**src/rtl/ctrl_pkg.sv**
```systemverilog
// -----------------------------------------------------------------------------
// ctrl_pkg
// Shared definitions for the multicycle controller: FSM state encoding,
// RV32 opcode constants, funct3 values and ALU control encodings.
// -----------------------------------------------------------------------------
package ctrl_pkg;

  typedef enum logic [3:0] {
    IDLE     = 4'd0,
    FETCH    = 4'd1,
    DECODE   = 4'd2,
    EXEC_R   = 4'd3,
    EXEC_I   = 4'd4,
    MEM_ADDR = 4'd5,
    MEM_RD   = 4'd6,
    MEM_WR   = 4'd7,
    WB       = 4'd8,
    BRANCH   = 4'd9,
    HALT     = 4'd10
  } state_t;

  typedef enum logic [2:0] {
    ALU_ADD = 3'b000,
    ALU_SUB = 3'b001,
    ALU_AND = 3'b010,
    ALU_OR  = 3'b011,
    ALU_SLT = 3'b100
  } alu_ctrl_t;

  localparam logic [6:0] OP_R      = 7'b0110011;
  localparam logic [6:0] OP_I      = 7'b0010011;
  localparam logic [6:0] OP_LOAD   = 7'b0000011;
  localparam logic [6:0] OP_STORE  = 7'b0100011;
  localparam logic [6:0] OP_BRANCH = 7'b1100011;

  localparam logic [2:0] F3_ADD_SUB = 3'b000;
  localparam logic [2:0] F3_SLT     = 3'b010;
  localparam logic [2:0] F3_OR      = 3'b110;
  localparam logic [2:0] F3_AND     = 3'b111;
  localparam logic [2:0] F3_BEQ     = 3'b000;
  localparam logic [2:0] F3_BNE     = 3'b001;

  localparam logic [6:0] F7_BASE = 7'b0000000;
  localparam logic [6:0] F7_SUB  = 7'b0100000;

  // State that DECODE moves to for a given opcode, before funct checks.
  function automatic state_t dispatch(input logic [6:0] opcode);
    case (opcode)
      OP_R:               return EXEC_R;
      OP_I:               return EXEC_I;
      OP_LOAD, OP_STORE:  return MEM_ADDR;
      OP_BRANCH:          return BRANCH;
      default:            return HALT;
    endcase
  endfunction

endpackage

```
**src/rtl/alu_decoder.sv**
```systemverilog
// -----------------------------------------------------------------------------
// alu_decoder
// Maps the state being entered plus funct3/funct7 to an ALU operation and
// flags encodings the controller does not support.
// Ports:
//   state    in   state the controller is dispatching to
//   funct3   in   instruction bits [14:12]
//   funct7   in   instruction bits [31:25]
//   alu_ctrl out  ALU operation for that state
//   illegal  out  1 when the funct fields are unsupported for that state
// -----------------------------------------------------------------------------
module alu_decoder
  import ctrl_pkg::*;
(
  input  state_t      state,
  input  logic [2:0]  funct3,
  input  logic [6:0]  funct7,
  output alu_ctrl_t   alu_ctrl,
  output logic        illegal
);

  // NOTE: every output gets a default before the case so no path leaves a
  // value unassigned, which would otherwise infer a latch.
  always_comb begin
    alu_ctrl = ALU_ADD;
    illegal  = 1'b0;
    case (state)
      EXEC_R, EXEC_I: begin
        case (funct3)
          F3_ADD_SUB: begin
            // funct7 only selects add/sub for register-register ops.
            if (state == EXEC_I || funct7 == F7_BASE) alu_ctrl = ALU_ADD;
            else if (funct7 == F7_SUB)                alu_ctrl = ALU_SUB;
            else                                      illegal  = 1'b1;
          end
          F3_AND:  alu_ctrl = ALU_AND;
          F3_OR:   alu_ctrl = ALU_OR;
          F3_SLT:  alu_ctrl = ALU_SLT;
          default: illegal  = 1'b1;
        endcase
      end
      MEM_ADDR: alu_ctrl = ALU_ADD;
      BRANCH: begin
        alu_ctrl = ALU_SUB;
        illegal  = !(funct3 == F3_BEQ || funct3 == F3_BNE);
      end
      default: ;
    endcase
  end

endmodule

```
**src/rtl/multicycle_ctrl.sv**
```systemverilog
// -----------------------------------------------------------------------------
// multicycle_ctrl
// Multicycle RV32 subset controller: fetches an instruction word, latches it
// into ir, and sequences R-type, I-type, load, store and beq/bne through
// FETCH/DECODE/EXEC/MEM/WB/BRANCH. Unsupported encodings park the FSM in HALT
// until reset.
// Optional build macro MULTICYCLE_PERF_CNT_EN adds cycle_cnt and instret_cnt.
// Ports:
//   clk, rst     clock; asynchronous active-high reset
//   mem_rdata    instruction word, consumed in FETCH when mem_ready=1
//   mem_ready    handshake completion for the current mem_req
//   EQ           ALU equality flag, used in BRANCH
//   ir           latched instruction register
//   mem_req      memory request (FETCH, MEM_RD, MEM_WR)
//   mem_we       write qualifier (MEM_WR)
//   pc_we        PC update, once per retired instruction
//   PCsrc        0 = PC+4, 1 = branch target
//   we           register-file write enable (WB)
//   alu_src      1 = immediate operand
//   mem_to_reg   1 = writeback from memory
//   alu_ctrl     ALU operation (see ctrl_pkg::alu_ctrl_t)
//   halted       FSM is in HALT
//   cycle_cnt, instret_cnt  (MULTICYCLE_PERF_CNT_EN only) perf counters
// -----------------------------------------------------------------------------
module multicycle_ctrl
  import ctrl_pkg::*;
#(
  // Must be at least 32: funct7 is taken from ir[31:25].
  parameter int DATA_WIDTH = 32
) (
  input  logic                  clk,
  input  logic                  rst,
  input  logic [DATA_WIDTH-1:0] mem_rdata,
  input  logic                  mem_ready,
  input  logic                  EQ,
  output logic [DATA_WIDTH-1:0] ir,
  output logic                  mem_req,
  output logic                  mem_we,
  output logic                  pc_we,
  output logic                  PCsrc,
  output logic                  we,
  output logic                  alu_src,
  output logic                  mem_to_reg,
  output logic [2:0]            alu_ctrl,
  output logic                  halted
`ifdef MULTICYCLE_PERF_CNT_EN
  ,
  output logic [31:0]           cycle_cnt,
  output logic [31:0]           instret_cnt
`endif
);

  state_t    state;
  state_t    state_nxt;
  state_t    target;
  alu_ctrl_t dec_alu_ctrl;
  logic      dec_illegal;
  logic      pc_we_q;
  logic      is_load;
  logic      is_itype;

  assign target   = dispatch(ir[6:0]);
  assign is_load  = (ir[6:0] == OP_LOAD);
  assign is_itype = (ir[6:0] == OP_I);

  alu_decoder u_alu_decoder (
    .state    (target),
    .funct3   (ir[14:12]),
    .funct7   (ir[31:25]),
    .alu_ctrl (dec_alu_ctrl),
    .illegal  (dec_illegal)
  );

  always_comb begin
    state_nxt = state;
    case (state)
      IDLE:           state_nxt = FETCH;
      FETCH:          if (mem_ready) state_nxt = DECODE;
      DECODE:         state_nxt = dec_illegal ? HALT : target;
      EXEC_R, EXEC_I: state_nxt = WB;
      MEM_ADDR:       state_nxt = is_load ? MEM_RD : MEM_WR;
      MEM_RD:         if (mem_ready) state_nxt = WB;
      MEM_WR:         if (mem_ready) state_nxt = FETCH;
      WB, BRANCH:     state_nxt = FETCH;
      HALT:           state_nxt = HALT;
      default:        state_nxt = HALT;
    endcase
  end

  // State and Moore outputs share one register stage: each output is
  // computed from the state being entered, so it is a clean flop output
  // for the whole cycle that state is active.
  // NOTE: sequential state uses non-blocking assignments so every flop
  // samples the pre-edge values regardless of statement order.
  always_ff @(posedge clk or posedge rst) begin
    if (rst) begin
      state      <= IDLE;
      ir         <= '0;
      mem_req    <= 1'b0;
      mem_we     <= 1'b0;
      we         <= 1'b0;
      alu_src    <= 1'b0;
      mem_to_reg <= 1'b0;
      alu_ctrl   <= ALU_ADD;
      halted     <= 1'b0;
      pc_we_q    <= 1'b0;
    end else begin
      state <= state_nxt;
      if (state == FETCH && mem_ready) ir <= mem_rdata;
      mem_req    <= (state_nxt == FETCH) || (state_nxt == MEM_RD) ||
                    (state_nxt == MEM_WR);
      mem_we     <= (state_nxt == MEM_WR);
      we         <= (state_nxt == WB);
      // ir is already stable whenever WB is entered, so its opcode is valid.
      mem_to_reg <= (state_nxt == WB) && is_load;
      alu_src    <= (state_nxt == EXEC_I) || (state_nxt == MEM_ADDR) ||
                    ((state_nxt == WB) && (is_load || is_itype));
      // Only DECODE enters the ALU states, where the decoder reflects ir.
      alu_ctrl   <= ((state_nxt == EXEC_R) || (state_nxt == EXEC_I) ||
                     (state_nxt == MEM_ADDR) || (state_nxt == BRANCH))
                    ? dec_alu_ctrl : ALU_ADD;
      pc_we_q    <= (state_nxt == WB) || (state_nxt == BRANCH);
      halted     <= (state_nxt == HALT);
    end
  end

  // A store retires on the cycle its write handshake completes, which cannot
  // be known a cycle ahead; likewise the branch decision needs EQ from the
  // BRANCH cycle itself. Both are gated by the registered state.
  assign pc_we = pc_we_q || (state == MEM_WR && mem_ready);
  assign PCsrc = (state == BRANCH) &&
                 (((ir[14:12] == F3_BEQ) && EQ) ||
                  ((ir[14:12] == F3_BNE) && !EQ));

`ifdef MULTICYCLE_PERF_CNT_EN
  always_ff @(posedge clk or posedge rst) begin
    if (rst) begin
      cycle_cnt   <= '0;
      instret_cnt <= '0;
    end else begin
      cycle_cnt <= cycle_cnt + 32'd1;
      if (pc_we) instret_cnt <= instret_cnt + 32'd1;
    end
  end
`endif

endmodule

```
**config.mk**
```make
export PLATFORM = asap7
export DESIGN_NAME = multicycle_ctrl
export DESIGN_NICKNAME = d
export VERILOG_FILES = /design/src/rtl/ctrl_pkg.sv /design/src/rtl/alu_decoder.sv /design/src/rtl/multicycle_ctrl.sv
export SDC_FILE = /design/constraint.sdc
export NUM_CORES = 1
export LEC_CHECK = 0
export ABC_AREA = 1
export BUFFER_PORTS_ARGS = -buffer_cell BUFx2_ASAP7_75t_R
export CAP_MARGIN = 10
export CORE_MARGIN = 0.75
export CORE_UTILIZATION = 40
export CORNER = BC
export CTS_BUF_LIST = BUFx8_ASAP7_75t_R
export DETAILED_ROUTE_END_ITERATION = 6
export HOLD_SLACK_MARGIN = 2.0
export PLACE_DENSITY_LB_ADDON = 0.15
export SLEW_MARGIN = 20
export SYNTH_ARGS = -nofsm -noshare
export SYNTH_HDL_FRONTEND = slang
export SYNTH_SLANG_ARGS = --single-unit
```
**constraint.sdc**
```tcl
# times in ps, capacitances in fF
create_clock -name clk -period 250 [get_ports clk]
set_clock_uncertainty 5 [all_clocks]
set_input_delay 50 -clock clk [delete_from_list [all_inputs] [get_ports clk]]
set_output_delay 50 -clock clk [all_outputs]
set_load 1 [all_outputs]
```
# Yosys cells after proc, flatten, opt, wreduce, memory -nomap -nowiden
# Index checks and enable logic that the tools add are counted.
# totals
reg_bits,46
out_inout_bits,43
latchBits,0
ram_bits,0
memories,0
inputBits,36
romBits,0
# op_classes
shifts,0
n_mul,0
n_addsub,0
n_lt_le_gt_ge,0
muxes,16
n_eq_ne,31
n_bitwise,0
div_mod_pow,0
n_reduce_logical,30
# op_table
operator,count
4-bit by 3-bit == test with 1-bit output (second input constant),9
4-bit case mux with 7 select lines,1
4-bit == test (second input constant),6
7-bit by 6-bit == test with 1-bit output (second input constant),3
4-bit by 2-bit == test with 1-bit output (second input constant),4
4-bit two-way mux,4
4-bit case mux with 4 select lines,1
1-bit logical OR,13
3-bit case mux with 4 select lines,1
4-bit by 1-bit == test with 1-bit output (second input constant),2
7-bit by 2-bit == test with 1-bit output (second input constant),1
7-bit by 5-bit == test with 1-bit output (second input constant),1
7-bit == test (second input constant),1
1-bit logical AND,7
7-bit zero test,1
3-bit == test (second input constant),2
3-bit two-way mux,2
3-bit case mux with 2 select lines,1
2-bit OR reduction,3
3-bit OR reduction,2
4-bit zero test,1
1-bit two-way mux,4
1-bit case mux with 2 select lines,2
3-bit by 1-bit == test with 1-bit output (second input constant),1
other kinds (3),4

# Logic depth before layout (Yosys ltp)
# Gate-level depths: netlist of run 1.
# depth
depth_word,15
ltp_mapped,12
depth_no_buf,11

# Cells and area by module
# A second synthesis of run 1 with hierarchy kept.
# unflattened
hier_cells,293
hier_area_um2,38.987
# modules_own_cells
mod,n_inst,area_each_um2,cells_per_inst
multicycle_ctrl,1,35.240,256
alu_decoder,1,3.747,37

# Worst setup path after synthesis of run 1
# Ideal clock, no wire load.
# synth_path
kind,register to register
start,register ir[0]
end,register alu_ctrl[0]
required_ps,229.9
setup_slack_ps,28.6
path_buffers,0
t_arrival_ps,201.3
setup_time_ps,15.1
path_stages_with_launch,11
cell_sequence,DFFASRHQNx1 -> NOR2x2 -> NAND3x2 -> NOR2x2 -> INVx2 -> NOR2x1 -> AOI21x1 -> AOI21x1 -> AOI21x1 -> AOI21x1 -> AOI21x1
# synth_between
elab_chain_len,15
# synth_rtl
item,line_no,text
start: declaration,multicycle_ctrl.sv:36,"output logic [DATA_WIDTH-1:0] ir,"
start signal: assignment,multicycle_ctrl.sv:109,if (state == FETCH && mem_ready) ir <= mem_rdata;
7-bit by 2-bit == test with 1-bit output / 7-bit by 6-bit == test with 1-bit output (equally long branches),"ctrl_pkg.sv:48, multicycle_ctrl.sv:63",
2-bit OR reduction,ctrl_pkg.sv:48,case (opcode)
4-bit case mux with 4 select lines,ctrl_pkg.sv:48,
4-bit by 3-bit == test with 1-bit output,"alu_decoder.sv:27, alu_decoder.sv:32",
1-bit logical OR,alu_decoder.sv:32,if (state == EXEC_I || funct7 == F7_BASE) alu_ctrl = ALU_ADD;
1-bit two-way mux,alu_decoder.sv:32,
1-bit case mux with 2 select lines,alu_decoder.sv:29,case (funct3)
1-bit case mux with 2 select lines,alu_decoder.sv:27,case (state)
4-bit two-way mux,multicycle_ctrl.sv:79,DECODE: state_nxt = dec_illegal ? HALT : target;
4-bit case mux with 7 select lines,multicycle_ctrl.sv:76,case (state)
4-bit by 2-bit == test with 1-bit output / 4-bit by 3-bit == test with 1-bit output (equally long branches),multicycle_ctrl.sv:119,alu_ctrl <= ((state_nxt == EXEC_R) || (state_nxt == EXEC_I) ||
1-bit logical OR (2 in a row),multicycle_ctrl.sv:119,
1-bit logical OR,multicycle_ctrl.sv:120,(state_nxt == MEM_ADDR) || (state_nxt == BRANCH))
3-bit two-way mux (*),multicycle_ctrl.sv:121,? dec_alu_ctrl : ALU_ADD;
end signal: assignment,multicycle_ctrl.sv:119,
end: declaration,multicycle_ctrl.sv:44,"output logic [2:0] alu_ctrl,"
# Every way passes the cells marked *; elsewhere a longest branch is shown, timed or not.
# A chain may end at the register's enable or synchronous reset.

# Worst setup path in the final report of run 1
# layout_path
start,register ir[0]
end,register alu_ctrl[1]
# Same word-level chain as after synthesis.

==> report_table.html, run 1 <==
<table>
<tr><th>Metric</th><th>Value</th></tr>
<tr><th colspan="2">Outcome</th></tr>
<tr><td>Result of the run</td><td>finished clean</td></tr>
<tr><th colspan="2">Timing</th></tr>
<tr><td>Total negative setup slack</td><td>0 ps</td></tr>
<tr><td>Setup repair after global routing missed its margin</td><td>no</td></tr>
<tr><td>Max transition margin</td><td>75.1%</td></tr>
<tr><td>Achievable frequency</td><td>4270 MHz</td></tr>
<tr><td>Total setup violations reported at the end of the flow</td><td>0</td></tr>
<tr><td>Portion of the clock cycle consumed by the worst path in the final layout</td><td>93.6%</td></tr>
<tr><td>Shortest period the worst path allows</td><td>234 ps</td></tr>
<tr><td>Slew of the pin with the lowest slew margin</td><td>79.6 ps</td></tr>
<tr><td>Number of hold violations in the final report</td><td>0</td></tr>
<tr><td>Worst path setup slack after routing</td><td>16.1 ps</td></tr>
<tr><td>Final count of pins violating max slew</td><td>0</td></tr>
<tr><th colspan="2">Route</th></tr>
<tr><td>Routed wire length</td><td>640 um</td></tr>
<tr><td>Average wire per cell in the routed design</td><td>1.37 um</td></tr>
<tr><td>TritonRoute pass-1 iters</td><td>3</td></tr>
<tr><td>Number of DRC violations after detailed-routing iteration 0</td><td>45</td></tr>
<tr><td>Post-detailed-route DRC marker count</td><td>0</td></tr>
<tr><td>Drt via density</td><td>5.29</td></tr>
<tr><td>Total number of vias</td><td>2474</td></tr>
<tr><td>Number of nets still failing antenna checks after routing</td><td>0</td></tr>
<tr><th colspan="2">Power</th></tr>
<tr><td>Leakage power figure</td><td>25.9 nW</td></tr>
<tr><td>Peak supply drop</td><td>4.13 mV</td></tr>
<tr><td>Pwr Total</td><td>0.492 mW</td></tr>
<tr><td>Power per unit of standard cell area</td><td>10300 mW/mm2</td></tr>
<tr><th colspan="2">Synthesis</th></tr>
<tr><td>Most common library cells after synthesis</td><td>56 x INVx1_ASAP7_75t_R, 46 x DFFASRHQNx1_ASAP7_75t_R, 45 x NAND2x1_ASAP7_75t_R, 32 x OA21x2_ASAP7_75t_R, 13 x AOI21x1_ASAP7_75t_R</td></tr>
<tr><td>Yosys warnings</td><td>1</td></tr>
<tr><td>Number of unique standard cell types used by synthesis</td><td>35</td></tr>
<tr><td>Cell type with the largest total area after synthesis</td><td>DFFASRHQNx1_ASAP7_75t_R</td></tr>
<tr><td>Async SR Flop Fraction</td><td>100%</td></tr>
<tr><td>Seq/Total Area, Yosys</td><td>46.7%</td></tr>
<tr><td>Synthesized area divided by synthesized cell count</td><td>0.138 um2</td></tr>
<tr><td>Most numerous cell in the Yosys netlist</td><td>INVx1_ASAP7_75t_R</td></tr>
<tr><td>Post-synthesis instance area</td><td>37.4 um2</td></tr>
<tr><td>Primary flip-flop cell chosen by synthesis mapping</td><td>DFFASRHQNx1_ASAP7_75t_R</td></tr>
<tr><td>Number of register bits inferred by synthesis</td><td>46</td></tr>
<tr><td>Post-synth top area share</td><td>46.7%</td></tr>
<tr><td>Count of mapped cells out of synthesis</td><td>270</td></tr>
<tr><td>Cells taking the most area after synthesis</td><td>DFFASRHQNx1_ASAP7_75t_R 47%, NAND2x1_ASAP7_75t_R 11%, OA21x2_ASAP7_75t_R 8.7%</td></tr>
<tr><th colspan="2">Worst setup path</th></tr>
<tr><td>Critical Path Most Common Cell</td><td>AOI21x1_ASAP7_75t_R</td></tr>
<tr><td>Kind of end point of the critical path</td><td>register</td></tr>
<tr><td>Maximum net fanout on the critical path</td><td>5</td></tr>
<tr><td>Critical path's top delay family</td><td>compound AO/OA/AOI/OAI gates</td></tr>
<tr><td>Peak per-stage delay on the critical path</td><td>52 ps</td></tr>
<tr><td>Crit path required time</td><td>268 ps</td></tr>
<tr><td>Crit path max-delay cell type</td><td>DFFASRHQNx1_ASAP7_75t_R</td></tr>
<tr><td>Number of buffer and inverter instances along the worst setup path</td><td>1</td></tr>
<tr><td>Critical setup path kind</td><td>register to register</td></tr>
<tr><td>Sort of element at the start of the critical path</td><td>register</td></tr>
<tr><td>Cells traversed along the worst timing path</td><td>NOR2x2 -&gt; NAND3x2 -&gt; INVx2 -&gt; NAND2x1 -&gt; NOR2x1 -&gt; OAI21x1 -&gt; AOI21x1 -&gt; AOI21x1 -&gt; AOI21x1 -&gt; AOI21x1</td></tr>
<tr><td>Flop2flop setup slack</td><td>16 ps</td></tr>
<tr><td>WP data arrival</td><td>252 ps</td></tr>
<tr><th colspan="2">Floorplanning</th></tr>
<tr><td>Die span in x</td><td>11.2 um</td></tr>
<tr><td>Core Box Area</td><td>90.8 um2</td></tr>
<tr><td>Starting density of the core</td><td>41.1%</td></tr>
<tr><td># IOs</td><td>79</td></tr>
<tr><td>Vertical extent of the die</td><td>11.2 um</td></tr>
<tr><td>Die area</td><td>125 um2</td></tr>
<tr><td>Row count</td><td>35</td></tr>
<tr><th colspan="2">Clock tree</th></tr>
<tr><td>Clock latency on the worst-skew pair</td><td>37 ps</td></tr>
<tr><td>Clock transition at the registers of the reported paths</td><td>14 ps</td></tr>
<tr><td>Clock tree root buffer cell</td><td>BUFx8_ASAP7_75t_R</td></tr>
<tr><td>Max clock buf depth</td><td>2</td></tr>
<tr><td>TritonCTS clock tree</td><td>done</td></tr>
<tr><td>Number of buffers added by the clock tree synthesis step</td><td>5</td></tr>
<tr><td>Number of buffers inserted for hold repair after clock tree synthesis</td><td>0</td></tr>
<tr><td>H-tree depth</td><td>2</td></tr>
<tr><td>Post-CTS Setup Repair Bufs</td><td>0</td></tr>
<tr><td>CTS sink count</td><td>46</td></tr>
<tr><td>Resized Gates After CTS</td><td>0</td></tr>
<tr><th colspan="2">Final layout</th></tr>
<tr><td>Synthesis-to-finish area growth</td><td>27.9%</td></tr>
<tr><td>Total inserted antenna cells</td><td>0</td></tr>
<tr><td>Register containing the most flip-flops in the final layout</td><td>ir</td></tr>
<tr><td>Util after Layout</td><td>52.6%</td></tr>
<tr><td>Largest registers ranked by flip-flop count</td><td>ir (32), state (4), alu_ctrl (3)</td></tr>
<tr><td>Largest register FFs</td><td>32</td></tr>
<tr><td>Share of final-layout standard cells stronger than drive strength 1</td><td>39.7%</td></tr>
<tr><td>Number of nets in the final layout</td><td>434</td></tr>
<tr><td>Post-route design area</td><td>47.8 um2</td></tr>
<tr><td>Fill cell instance count of the final layout</td><td>525</td></tr>
<tr><th colspan="2">Placement</th></tr>
<tr><td>Quantity of I/O buffers inserted on ports</td><td>78</td></tr>
<tr><td>Minimum setup slack after placement</td><td>17.6 ps</td></tr>
<tr><td>Final estimated routing congestion in global placement</td><td>0.539</td></tr>
<tr><td>Detailed-placement wirelength estimate</td><td>527 um</td></tr>
<tr><td>Instance area after placement</td><td>46.8 um2</td></tr>
<tr><th colspan="2">GRT</th></tr>
<tr><td>Via count of the first global-routing pass</td><td>2477</td></tr>
<tr><td>GRT overflow</td><td>0</td></tr>
<tr><td>Maximum number of pins on one net before global-route repair</td><td>48</td></tr>
<tr><td>Wire length of the first global-routing pass</td><td>1080 um</td></tr>
<tr><td>Overall fraction of global-route tracks in use</td><td>6.67%</td></tr>
<tr><th colspan="2">Job</th></tr>
<tr><td>Maxcap violations</td><td>0</td></tr>
<tr><th colspan="2">Worst hold path</th></tr>
<tr><td>Hold Path Class</td><td>primary input to register</td></tr>
</table>
-- cells by family (layout without fill, tap and decap cells) --
group           after synthesis  in the layout  synth area share [%]
flops                        46             46                  46.7
other cells                   1             46                 0.117
buf+inv                      75            158                  10.9
xor+xnor                      1              1                 0.429
compound gates               59             59                  17.1
simple gates                 88             88                  24.8
-- layer usage --
layer | vias up | global-route usage, % | wire length, um | share of wire [%]
M1 | 1025 | - | - | -
M3 | 111 | 12.7 | 294 | 46
M7 | - | 0 | 0 | 0
M4 | 43 | 3.02 | 52 | 8.1
M2 | 1295 | 14.4 | 252 | 39
M6 | 0 | 0 | 0 | 0
M5 | 0 | 2.84 | 40 | 6.3
-- metrics by stage --
stage / std cells / hold WS, ps
2_1_floorplan: 315 / 41.9
3_5_place_dp: 461 / 43.1
6_report: 468 / 20.8
5_1_grt: 468 / 20.5
3_3_place_gp: 461 / 43.1
4_1_cts: 468 / 20.9
-- layout by cell type (no fill, tap or decap), types with 2 or more instances in the layout --
master	synthesis	routed
BUFx2_ASAP7_75t_R	7	78
INVx1_ASAP7_75t_R	56	58
DFFASRHQNx1_ASAP7_75t_R	46	46
TIEHIx1_ASAP7_75t_R	1	46
NAND2x1_ASAP7_75t_R	45	45
OA21x2_ASAP7_75t_R	32	32
AOI21x1_ASAP7_75t_R	13	13
NOR2x1_ASAP7_75t_R	11	11
OAI21x1_ASAP7_75t_R	7	7
AND2x2_ASAP7_75t_R	7	7
INVx2_ASAP7_75t_R	6	6
BUFx3_ASAP7_75t_R	0	6
BUFx8_ASAP7_75t_R	0	5
NAND2x2_ASAP7_75t_R	4	4
AO21x1_ASAP7_75t_R	3	3
AND2x4_ASAP7_75t_R	3	3
NOR2x2_ASAP7_75t_R	3	3
NAND3x2_ASAP7_75t_R	3	3
AND3x1_ASAP7_75t_R	3	3
INVx3_ASAP7_75t_R	2	2
NOR3x1_ASAP7_75t_R	2	2
-- cell type report --
| type | count | area (um2) | share of cell area (%) |
|---|---|---|---|
| clock buffer | 5 | 0.875 | 1.83 |
| clock inverter | 2 | 0.0875 | 0.183 |
| inverter | 66 | 3.15 | 6.59 |
| multi-input combinational | 148 | 15.8 | 33.1 |
| sequential | 46 | 17.4 | 36.5 |
| tap | 70 | 2.04 | 4.27 |
| tie | 46 | 2.01 | 4.21 |
| timing repair buffer | 85 | 6.36 | 13.3 |
-- path summary, 6_finish.rpt --
kind,from,to,depth (start not counted)
setup / recovery,ir[0],alu_ctrl[1],10
hold / removal,mem_rdata[5],ir[5],2
setup reg to reg,ir[0],alu_ctrl[1],10
hold reg to reg,ir[24],ir[24],2
max in group asynchronous,rst,mem_we,3
min in group asynchronous,rst,ir[31],3
-- worst register-to-register path, delay by kind of cell (launching register included) --
family,cells,stage delay (ps)
buffers and inverters,1,15
and+or+nand+nor,4,71
AOI/OAI and AO/OA,5,78
DFF,1,52
-- power breakdown --
part           total, mW  switching (mW)  internal [mW]  leakage [nW]
clock network      0.179          0.0864         0.0927         0.794
registers          0.239          0.0125          0.227          5.51
logic             0.0739          0.0352         0.0387          19.6
No activity file was read; power rests on OpenSTA's default activity.
==> inputs of run 2 (changes only) <==
--- a/config.mk
+++ b/config.mk
@@ -5,7 +5,6 @@
 export SDC_FILE = /design/constraint.sdc
 export NUM_CORES = 1
 export LEC_CHECK = 0
-export ABC_AREA = 1
 export BUFFER_PORTS_ARGS = -buffer_cell BUFx2_ASAP7_75t_R
 export CAP_MARGIN = 10
 export CORE_MARGIN = 0.75
==> run 2 against run 1 <==
Utilization decreased by 0.49 points. Combinational power decreased by 65%. Total power decreased by 8.6%. Clock power increased by 16%. Worst hold slack got worse by 0.38 ps. Largest power group unchanged.
==> report_table.html, run 2 <==
<table>
<tr><th>Metric</th><th>Value</th></tr>
<tr><th colspan="2">Power</th></tr>
<tr><td>Power per unit of standard cell area</td><td>9610 mW/mm2 (-6.7%)</td></tr>
<tr><td>Pwr Total</td><td>0.450 mW (-8.6%)</td></tr>
<tr><td>Leakage power figure</td><td>30.1 nW (+16%)</td></tr>
<tr><td>Peak supply drop</td><td>4.71 mV (+14%)</td></tr>
<tr><th colspan="2">Worst setup path</th></tr>
<tr><td>Kind of end point of the critical path</td><td>register</td></tr>
<tr><td>Peak per-stage delay on the critical path</td><td>61 ps (+9 ps)</td></tr>
<tr><td>Maximum net fanout on the critical path</td><td>6 (+1)</td></tr>
<tr><td>Critical setup path kind</td><td>register to register</td></tr>
<tr><td>Crit path required time</td><td>277 ps (+9 ps)</td></tr>
<tr><td>Critical Path Most Common Cell</td><td>OA211x2_ASAP7_75t_R</td></tr>
<tr><td>Crit path max-delay cell type</td><td>DFFASRHQNx1_ASAP7_75t_R</td></tr>
<tr><td>Sort of element at the start of the critical path</td><td>register</td></tr>
<tr><td>WP data arrival</td><td>267 ps (+15 ps)</td></tr>
<tr><td>Critical path's top delay family</td><td>compound AO/OA/AOI/OAI gates</td></tr>
<tr><td>Number of buffer and inverter instances along the worst setup path</td><td>0 (-1)</td></tr>
<tr><td>Cells traversed along the worst timing path</td><td>NAND2x2 -&gt; NOR2x1 -&gt; OR5x1 -&gt; AO31x2 -&gt; OA211x2 -&gt; OA21x2 -&gt; OA211x2</td></tr>
<tr><th colspan="2">GRT</th></tr>
<tr><td>Wire length of the first global-routing pass</td><td>1130 um (+4.0%)</td></tr>
<tr><td>Via count of the first global-routing pass</td><td>2587 (+4.4%)</td></tr>
<tr><td>Maximum number of pins on one net before global-route repair</td><td>47 (-2.1%)</td></tr>
<tr><td>GRT overflow</td><td>0 (unchanged)</td></tr>
<tr><td>Overall fraction of global-route tracks in use</td><td>7.08% (+0.41 points)</td></tr>
<tr><th colspan="2">Floorplanning</th></tr>
<tr><td>Die span in x</td><td>11.1 um (-1.0%)</td></tr>
<tr><td>Row count</td><td>35 (unchanged)</td></tr>
<tr><td># IOs</td><td>79 (unchanged)</td></tr>
<tr><td>Core Box Area</td><td>89.8 um2 (-1.1%)</td></tr>
<tr><td>Vertical extent of the die</td><td>11.1 um (-1.0%)</td></tr>
<tr><td>Die area</td><td>122 um2 (-2.0%)</td></tr>
<tr><td>Starting density of the core</td><td>40.6% (-0.51 points)</td></tr>
<tr><th colspan="2">Timing</th></tr>
<tr><td>Setup repair after global routing missed its margin</td><td>no</td></tr>
<tr><td>Max transition margin</td><td>58.1% (-17 points)</td></tr>
<tr><td>Shortest period the worst path allows</td><td>240 ps (+6.05 ps)</td></tr>
<tr><td>Achievable frequency</td><td>4170 MHz (-2.5%)</td></tr>
<tr><td>Final count of pins violating max slew</td><td>0 (unchanged)</td></tr>
<tr><td>Total setup violations reported at the end of the flow</td><td>0 (unchanged)</td></tr>
<tr><td>Slew of the pin with the lowest slew margin</td><td>134 ps (+54.3 ps)</td></tr>
<tr><td>Number of hold violations in the final report</td><td>0 (unchanged)</td></tr>
<tr><td>Total negative setup slack</td><td>0 ps (unchanged)</td></tr>
<tr><td>Portion of the clock cycle consumed by the worst path in the final layout</td><td>96.0% (+2.4 points)</td></tr>
<tr><th colspan="2">Clock tree</th></tr>
<tr><td>TritonCTS clock tree</td><td>done</td></tr>
<tr><td>Clock latency on the worst-skew pair</td><td>37 ps (about the same)</td></tr>
<tr><td>CTS sink count</td><td>46 (unchanged)</td></tr>
<tr><td>Number of buffers added by the clock tree synthesis step</td><td>5 (unchanged)</td></tr>
<tr><td>Clock transition at the registers of the reported paths</td><td>14 ps (about the same)</td></tr>
<tr><td>Post-CTS Setup Repair Bufs</td><td>0 (unchanged)</td></tr>
<tr><td>Clock tree root buffer cell</td><td>BUFx8_ASAP7_75t_R</td></tr>
<tr><td>Resized Gates After CTS</td><td>0 (unchanged)</td></tr>
<tr><td>Number of buffers inserted for hold repair after clock tree synthesis</td><td>0 (unchanged)</td></tr>
<tr><td>Max clock buf depth</td><td>2 (unchanged)</td></tr>
<tr><td>H-tree depth</td><td>2 (unchanged)</td></tr>
<tr><th colspan="2">Route</th></tr>
<tr><td>Number of nets still failing antenna checks after routing</td><td>0 (unchanged)</td></tr>
<tr><td>Sum of routed wire segments on M2</td><td>237 um (-6.0%)</td></tr>
<tr><td>Number of DRC violations after detailed-routing iteration 0</td><td>47 (+4.4%)</td></tr>
<tr><td>TritonRoute pass-1 iters</td><td>2 (-1)</td></tr>
<tr><td>Drt via density</td><td>5.73 (+8.3%)</td></tr>
<tr><td>M4 routed wirelength</td><td>61 um (+17%)</td></tr>
<tr><td>Total number of vias</td><td>2628 (+6.2%)</td></tr>
<tr><td>Average wire per cell in the routed design</td><td>1.47 um (+7.4%)</td></tr>
<tr><td>Routed wire length</td><td>674 um (+5.3%)</td></tr>
<tr><td>Post-detailed-route DRC marker count</td><td>0 (unchanged)</td></tr>
<tr><td>M3 wire len</td><td>339 um (+15%)</td></tr>
<tr><th colspan="2">Synthesis</th></tr>
<tr><td>Post-synthesis instance area</td><td>36.5 um2 (-2.3%)</td></tr>
<tr><td>Number of register bits inferred by synthesis</td><td>46 (unchanged)</td></tr>
<tr><td>Adder-Cell Fraction of Synth Area</td><td>0.360% (+0.36 points)</td></tr>
<tr><td>Fraction of synthesized cell area in xor and xnor cells</td><td>0.439% (+0.010 points)</td></tr>
<tr><td>Seq/Total Area, Yosys</td><td>47.8% (+1.1 points)</td></tr>
<tr><td>Cell type with the largest total area after synthesis</td><td>DFFASRHQNx1_ASAP7_75t_R</td></tr>
<tr><td>Most numerous cell in the Yosys netlist</td><td>INVx1_ASAP7_75t_R</td></tr>
<tr><td>Largest family of logic cells by synthesized area</td><td>simple AND/OR/NAND/NOR gates</td></tr>
<tr><td>Primary flip-flop cell chosen by synthesis mapping</td><td>DFFASRHQNx1_ASAP7_75t_R</td></tr>
<tr><td>Number of unique standard cell types used by synthesis</td><td>35 (unchanged)</td></tr>
<tr><td>Yosys warnings</td><td>1 (unchanged)</td></tr>
<tr><td>Compound-Gate Fraction of Synth Area</td><td>17.9% (+0.73 points)</td></tr>
<tr><td>Simple-gate area share of the yosys netlist</td><td>22.3% (-2.5 points)</td></tr>
<tr><td>Count of mapped cells out of synthesis</td><td>262 (-3.0%)</td></tr>
<tr><td>Synthesized area divided by synthesized cell count</td><td>0.139 um2 (+0.64%)</td></tr>
<tr><td>Most common library cells after synthesis</td><td>48 x INVx1_ASAP7_75t_R, 46 x DFFASRHQNx1_ASAP7_75t_R, 42 x NAND2x1_ASAP7_75t_R, 38 x OA21x2_ASAP7_75t_R, 9 x AND2x2_ASAP7_75t_R</td></tr>
<tr><td>Post-synth top area share</td><td>47.8% (+1.1 points)</td></tr>
<tr><td>Cells taking the most area after synthesis</td><td>DFFASRHQNx1_ASAP7_75t_R 48%, OA21x2_ASAP7_75t_R 11%, NAND2x1_ASAP7_75t_R 10%</td></tr>
<tr><td>Async SR Flop Fraction</td><td>100% (unchanged)</td></tr>
<tr><th colspan="2">Final layout</th></tr>
<tr><td>Leading cell type in the layout, fill and taps excluded</td><td>BUFx2_ASAP7_75t_R</td></tr>
<tr><td>Area taken by multi-input logic gates</td><td>15.0 um2 (-5.4%)</td></tr>
<tr><td>Most used cells in the layout excluding fill and tap cells</td><td>78 x BUFx2_ASAP7_75t_R, 48 x INVx1_ASAP7_75t_R, 46 x DFFASRHQNx1_ASAP7_75t_R, 46 x TIEHIx1_ASAP7_75t_R, 42 x NAND2x1_ASAP7_75t_R</td></tr>
<tr><td>Total inserted antenna cells</td><td>0 (unchanged)</td></tr>
<tr><td>Register containing the most flip-flops in the final layout</td><td>ir</td></tr>
<tr><td>Largest registers ranked by flip-flop count</td><td>ir (32), state (4), alu_ctrl (3)</td></tr>
<tr><td>Fill cell instance count of the final layout</td><td>551 (+5.0%)</td></tr>
<tr><td>Synthesis-to-finish area growth</td><td>28.2%</td></tr>
<tr><td>Share of final-layout standard cells stronger than drive strength 1</td><td>42.7% (+3.0 points)</td></tr>
<tr><td>Final non-filler cell total</td><td>459 (-1.9%)</td></tr>
<tr><td>Register area</td><td>17.4 um2 (unchanged)</td></tr>
<tr><td>Largest register FFs</td><td>32 (unchanged)</td></tr>
<tr><td>Number of nets in the final layout</td><td>424 (-2.3%)</td></tr>
<tr><th colspan="2">Job</th></tr>
<tr><td>Maxcap violations</td><td>0 (unchanged)</td></tr>
<tr><th colspan="2">Worst hold path</th></tr>
<tr><td>Hold Path Class</td><td>primary input to register</td></tr>
<tr><th colspan="2">Placement</th></tr>
<tr><td>Quantity of I/O buffers inserted on ports</td><td>78 (unchanged)</td></tr>
<tr><td>Final estimated routing congestion in global placement</td><td>0.550 (+2.0%)</td></tr>
<tr><td>Cells after DPL</td><td>451 (-2.2%)</td></tr>
<tr><td>Detailed-placement wirelength estimate</td><td>532 um (+0.97%)</td></tr>
<tr><th colspan="2">Outcome</th></tr>
<tr><td>Result of the run</td><td>finished clean</td></tr>
</table>
run 2: per-layer routing:
layer / part of all wire [%] / track usage, %
M2: 35 / 14.3
M3: 50 / 14.5
M4: 9.1 / 3.09
M5: 5.3 / 2.90
M6: 0 / 0
M7: 0 / 0
run 2: worst reg2reg max path, stage delays in order (launching register included):
cell	delay [ps]
DFFASRHQNx1_ASAP7_75t_R	61
NAND2x2_ASAP7_75t_R	24
NOR2x1_ASAP7_75t_R	10
OR5x1_ASAP7_75t_R	42
AO31x2_ASAP7_75t_R	21
OA211x2_ASAP7_75t_R	30
OA21x2_ASAP7_75t_R	20
OA211x2_ASAP7_75t_R	23
run 2: where the power goes:
| group | internal [mW] | leakage (nW) | switching [mW] |
|---|---|---|---|
| combinational | 0.0105 | 23.5 | 0.0156 |
| sequential | 0.216 | 5.66 | 0 |
| clock | 0.112 | 1.01 | 0.0949 |
run 2: stage by stage:
stage,hold slack [ps],setup WS [ps],util [%],area [um2]
5_1_grt,19.6,2.11,52.1,46.8
3_3_place_gp,42.7,16.3,50.8,45.6
3_5_place_dp,43.0,14.0,50.8,45.6
2_1_floorplan,41.9,13.8,-,38.5
6_report,20.5,10.0,52.1,46.8
4_1_cts,20.4,10.7,52.1,46.8
run 2: worst paths after layout:
check	start	to	slack, ps	cells past startpoint
min in group asynchronous	rst	ir[22]	28	3
max reg2reg	ir[6]	alu_ctrl[1]	10	7
min	mem_rdata[19]	ir[19]	20	2
max in group asynchronous	rst	ir[14]	170	3
min reg2reg	ir[20]	ir[20]	44	2
max	ir[6]	alu_ctrl[1]	10	7
run 2: cells by family (layout without fill, tap and decap cells):
family / Yosys count / after routing
buffers and inverters: 67 / 149
adders and majority gates: 1 / 1
AOI/OAI and AO/OA: 58 / 58
xor gates and xnor gates: 1 / 1
and+or+nand+nor: 88 / 88
DFF: 46 / 46
other: 1 / 46
run 2: area by class of cell:
type,instances,share of cell area (%)
Tap cell,70,4.36
Inverter,51,5.05
Multi-Input combinational cell,148,32.0
Clock inverter,2,0.312
Timing Repair Buffer,90,14.5
Tie cell,46,4.30
Clock buffer,6,2.24
Sequential cell,46,37.3
==> inputs of run 3 (changes only) <==
--- a/config.mk
+++ b/config.mk
@@ -14,6 +14,7 @@
 export DETAILED_ROUTE_END_ITERATION = 6
 export HOLD_SLACK_MARGIN = 2.0
 export PLACE_DENSITY_LB_ADDON = 0.15
+export RECOVER_POWER = 25
 export SLEW_MARGIN = 20
 export SYNTH_ARGS = -nofsm -noshare
 export SYNTH_HDL_FRONTEND = slang
==> run 3 against run 2 <==
Routed wire length unchanged. Sequential power barely moved. Clock power barely moved. Count of clock-buffer cells in the layout is the same. Global-route usage unchanged. First-iteration DRC count is 19% lower. Critical path depth unchanged. Register-to-register slack about the same. Non-clock buffer count is the same. Die area did not move. Sequential share of layout area about the same. Combinational power hardly changed. Critical path type unchanged.
==> report_table.html, run 3 (synthesis results as in run 2) <==
<table>
<tr><th>Metric</th><th>Value</th></tr>
<tr><th colspan="2">Outcome</th></tr>
<tr><td>Result of the run</td><td>finished clean</td></tr>
<tr><th colspan="2">Placement</th></tr>
<tr><td>Detailed-placement wirelength estimate</td><td>532 um (unchanged)</td></tr>
<tr><td>Cells after DPL</td><td>451 (unchanged)</td></tr>
<tr><td>Final estimated routing congestion in global placement</td><td>0.550 (unchanged)</td></tr>
<tr><td>Quantity of I/O buffers inserted on ports</td><td>78 (unchanged)</td></tr>
<tr><th colspan="2">Final layout</th></tr>
<tr><td>Total inserted antenna cells</td><td>0 (unchanged)</td></tr>
<tr><td>Util after Layout</td><td>52.1% (about the same)</td></tr>
<tr><td>Most used cells in the layout excluding fill and tap cells</td><td>79 x BUFx2_ASAP7_75t_R, 48 x INVx1_ASAP7_75t_R, 46 x DFFASRHQNx1_ASAP7_75t_R, 46 x TIEHIx1_ASAP7_75t_R, 42 x NAND2x1_ASAP7_75t_R</td></tr>
<tr><td>Register containing the most flip-flops in the final layout</td><td>ir</td></tr>
<tr><td>Number of nets in the final layout</td><td>424 (unchanged)</td></tr>
<tr><td>Synthesis-to-finish area growth</td><td>28.2% (about the same)</td></tr>
<tr><td>Share of final-layout standard cells stronger than drive strength 1</td><td>42.7% (unchanged)</td></tr>
<tr><td>Largest registers ranked by flip-flop count</td><td>ir (32), state (4), alu_ctrl (3)</td></tr>
<tr><td>Leading cell type in the layout, fill and taps excluded</td><td>BUFx2_ASAP7_75t_R</td></tr>
<tr><td>Final non-filler cell total</td><td>459 (unchanged)</td></tr>
<tr><td>Largest register FFs</td><td>32 (unchanged)</td></tr>
<tr><td>Fill cell instance count of the final layout</td><td>552 (+0.18%)</td></tr>
<tr><th colspan="2">Timing</th></tr>
<tr><td>Shortest period the worst path allows</td><td>240 ps (+0.000700 ps)</td></tr>
<tr><td>Achievable frequency</td><td>4170 MHz (about the same)</td></tr>
<tr><td>Portion of the clock cycle consumed by the worst path in the final layout</td><td>96.0% (about the same)</td></tr>
<tr><td>Total negative setup slack</td><td>0 ps (unchanged)</td></tr>
<tr><td>Max transition margin</td><td>52.5% (-5.6 points)</td></tr>
<tr><td>Total setup violations reported at the end of the flow</td><td>0 (unchanged)</td></tr>
<tr><td>Final count of pins violating max slew</td><td>0 (unchanged)</td></tr>
<tr><td>Setup repair after global routing missed its margin</td><td>no</td></tr>
<tr><td>Number of hold violations in the final report</td><td>0 (unchanged)</td></tr>
<tr><td>Slew of the pin with the lowest slew margin</td><td>152 ps (+18.0 ps)</td></tr>
<tr><th colspan="2">Worst setup path</th></tr>
<tr><td>Kind of end point of the critical path</td><td>register</td></tr>
<tr><td>Crit path required time</td><td>277 ps (about the same)</td></tr>
<tr><td>FF-to-FF End</td><td>alu_ctrl[1]</td></tr>
<tr><td>WP data arrival</td><td>267 ps (about the same)</td></tr>
<tr><td>Origin of the critical flop-to-flop path</td><td>ir[6]</td></tr>
<tr><td>Register-to-Register Path Depth</td><td>7 (unchanged)</td></tr>
<tr><td>Origin of the worst setup path</td><td>ir[6]</td></tr>
<tr><td>Flop2flop setup slack</td><td>10 ps (about the same)</td></tr>
<tr><td>Sort of element at the start of the critical path</td><td>register</td></tr>
<tr><td>Critical setup path kind</td><td>register to register</td></tr>
<tr><td>Maximum net fanout on the critical path</td><td>6 (unchanged)</td></tr>
<tr><td>Capturing element of the worst setup path</td><td>alu_ctrl[1]</td></tr>
<tr><th colspan="2">Clock tree</th></tr>
<tr><td>TritonCTS clock tree</td><td>done</td></tr>
<tr><td>CTS sink count</td><td>46 (unchanged)</td></tr>
<tr><td>Clock tree root buffer cell</td><td>BUFx8_ASAP7_75t_R</td></tr>
<tr><td>Clock transition at the registers of the reported paths</td><td>14 ps (about the same)</td></tr>
<tr><td>Post-CTS Setup Repair Bufs</td><td>0 (unchanged)</td></tr>
<tr><td>Resized Gates After CTS</td><td>0 (unchanged)</td></tr>
<tr><td>H-tree depth</td><td>2 (unchanged)</td></tr>
<tr><td>Max clock buf depth</td><td>2 (unchanged)</td></tr>
<tr><td>Clock latency on the worst-skew pair</td><td>37 ps (about the same)</td></tr>
<tr><td>Number of buffers inserted for hold repair after clock tree synthesis</td><td>0 (unchanged)</td></tr>
<tr><td>Number of buffers added by the clock tree synthesis step</td><td>5 (unchanged)</td></tr>
<tr><th colspan="2">Route</th></tr>
<tr><td>TritonRoute pass-1 iters</td><td>2 (unchanged)</td></tr>
<tr><td>Average wire per cell in the routed design</td><td>1.47 um (unchanged)</td></tr>
<tr><td>Number of nets still failing antenna checks after routing</td><td>0 (unchanged)</td></tr>
<tr><td>Post-detailed-route DRC marker count</td><td>0 (unchanged)</td></tr>
<tr><td>Total number of vias</td><td>2639 (+0.42%)</td></tr>
<tr><td>Drt via density</td><td>5.75 (+0.42%)</td></tr>
<tr><td>Routed wire length</td><td>674 um (unchanged)</td></tr>
<tr><td>Number of DRC violations after detailed-routing iteration 0</td><td>38 (-19%)</td></tr>
<tr><th colspan="2">Floorplanning</th></tr>
<tr><td>Die area</td><td>122 um2 (unchanged)</td></tr>
<tr><td>Vertical extent of the die</td><td>11.1 um (unchanged)</td></tr>
<tr><td>Row count</td><td>35 (unchanged)</td></tr>
<tr><td>Die span in x</td><td>11.1 um (unchanged)</td></tr>
<tr><td>Core Box Area</td><td>89.8 um2 (unchanged)</td></tr>
<tr><td>Starting density of the core</td><td>40.6% (unchanged)</td></tr>
<tr><td># IOs</td><td>79 (unchanged)</td></tr>
<tr><th colspan="2">Worst hold path</th></tr>
<tr><td>Hold Path Class</td><td>primary input to register</td></tr>
<tr><th colspan="2">Power</th></tr>
<tr><td>Cell Int Power</td><td>0.339 mW (about the same)</td></tr>
<tr><td>Gate power share</td><td>5.8% (about the same)</td></tr>
<tr><td>Leakage power figure</td><td>30.1 nW (about the same)</td></tr>
<tr><td>Proportion of power drawn by flip-flops and latches</td><td>48.2% (about the same)</td></tr>
<tr><td>P_sw</td><td>0.110 mW (-0.23%)</td></tr>
<tr><td>Relative contribution of the clock network to total power</td><td>46.1% (about the same)</td></tr>
<tr><td>Peak supply drop</td><td>4.70 mV (about the same)</td></tr>
<tr><td>Power per unit of standard cell area</td><td>9610 mW/mm2 (about the same)</td></tr>
<tr><td>Switch share</td><td>24.5% (-0.041 points)</td></tr>
<tr><th colspan="2">GRT</th></tr>
<tr><td>Overall fraction of global-route tracks in use</td><td>7.08% (unchanged)</td></tr>
<tr><td>Wire length of the first global-routing pass</td><td>1130 um (unchanged)</td></tr>
<tr><td>GRT overflow</td><td>0 (unchanged)</td></tr>
<tr><td>Via count of the first global-routing pass</td><td>2587 (unchanged)</td></tr>
<tr><td>Maximum number of pins on one net before global-route repair</td><td>47 (unchanged)</td></tr>
<tr><th colspan="2">Job</th></tr>
<tr><td>Maxcap violations</td><td>0 (unchanged)</td></tr>
</table>
run 3: cell types whose count changed in the layout (fill, tap and decap cells not counted):
cell               change
BUFx3_ASAP7_75t_R      -1
BUFx2_ASAP7_75t_R      +1
run 3: power by group through the flow:
stage	logic [mW]	registers [mW]	clock network (mW)
floorplan	0.0119	0.222	0
global placement	0.0260	0.222	0
detailed placement	0.0261	0.222	0
CTS	0.0261	0.216	0.211
global route	0.0279	0.216	0.220
finish	0.0259	0.216	0.207
run 3: final cells by class:
type,instances,area [um2],area share (%)
clock buffers,6,1.05,2.24
clock inverters,2,0.146,0.312
inverters,51,2.36,5.05
multi-input cells,148,15.0,32.0
flip-flops and latches,46,17.4,37.3
well taps,70,2.04,4.36
tie cells,46,2.01,4.30
repair buffers,90,6.78,14.5
run 3: worst min-delay path by stage:
stage                              from  endpoint  slack [ps]  depth (start not counted)
after floorplan                  ir[10]    ir[10]          42                          2
after global placement           ir[23]    ir[23]          43                          2
after detailed placement         ir[30]    ir[30]          43                          2
after CTS                  mem_rdata[7]     ir[7]          20                          2
after global routing       mem_rdata[7]     ir[7]          20                          2
final                     mem_rdata[19]    ir[19]          20                          2
run 3: metrics by stage:
step | setup WS (ps) | hold WS, ps | instance area (um2) | total power [mW]
after CTS | 10.7 | 20.4 | 46.8 | 0.453
final | 10.0 | 20.5 | 46.8 | 0.449
after global routing | 2.11 | 19.6 | 46.8 | 0.464
after global placement | 16.3 | 42.7 | 45.6 | 0.248
after floorplan | 13.8 | 41.9 | 38.5 | 0.234
after detailed placement | 14.0 | 43.0 | 45.6 | 0.248
run 3: layer usage:
metal,vias to the layer above,track usage [%],share of wire [%],routed length [um]
M6,0,0,0,0
M7,-,0,0,0
M1,1041,-,-,-
M2,1412,14.3,36,241
M4,50,3.09,9.1,61
M3,136,14.5,50,334
M5,0,2.90,5.3,36
run 3: worst max-delay path: stages (launching register included):
cell,delay [ps]
DFFASRHQNx1_ASAP7_75t_R,61
NAND2x2_ASAP7_75t_R,23
NOR2x1_ASAP7_75t_R,10
OR5x1_ASAP7_75t_R,42
AO31x2_ASAP7_75t_R,20
OA211x2_ASAP7_75t_R,30
OA21x2_ASAP7_75t_R,20
OA211x2_ASAP7_75t_R,22
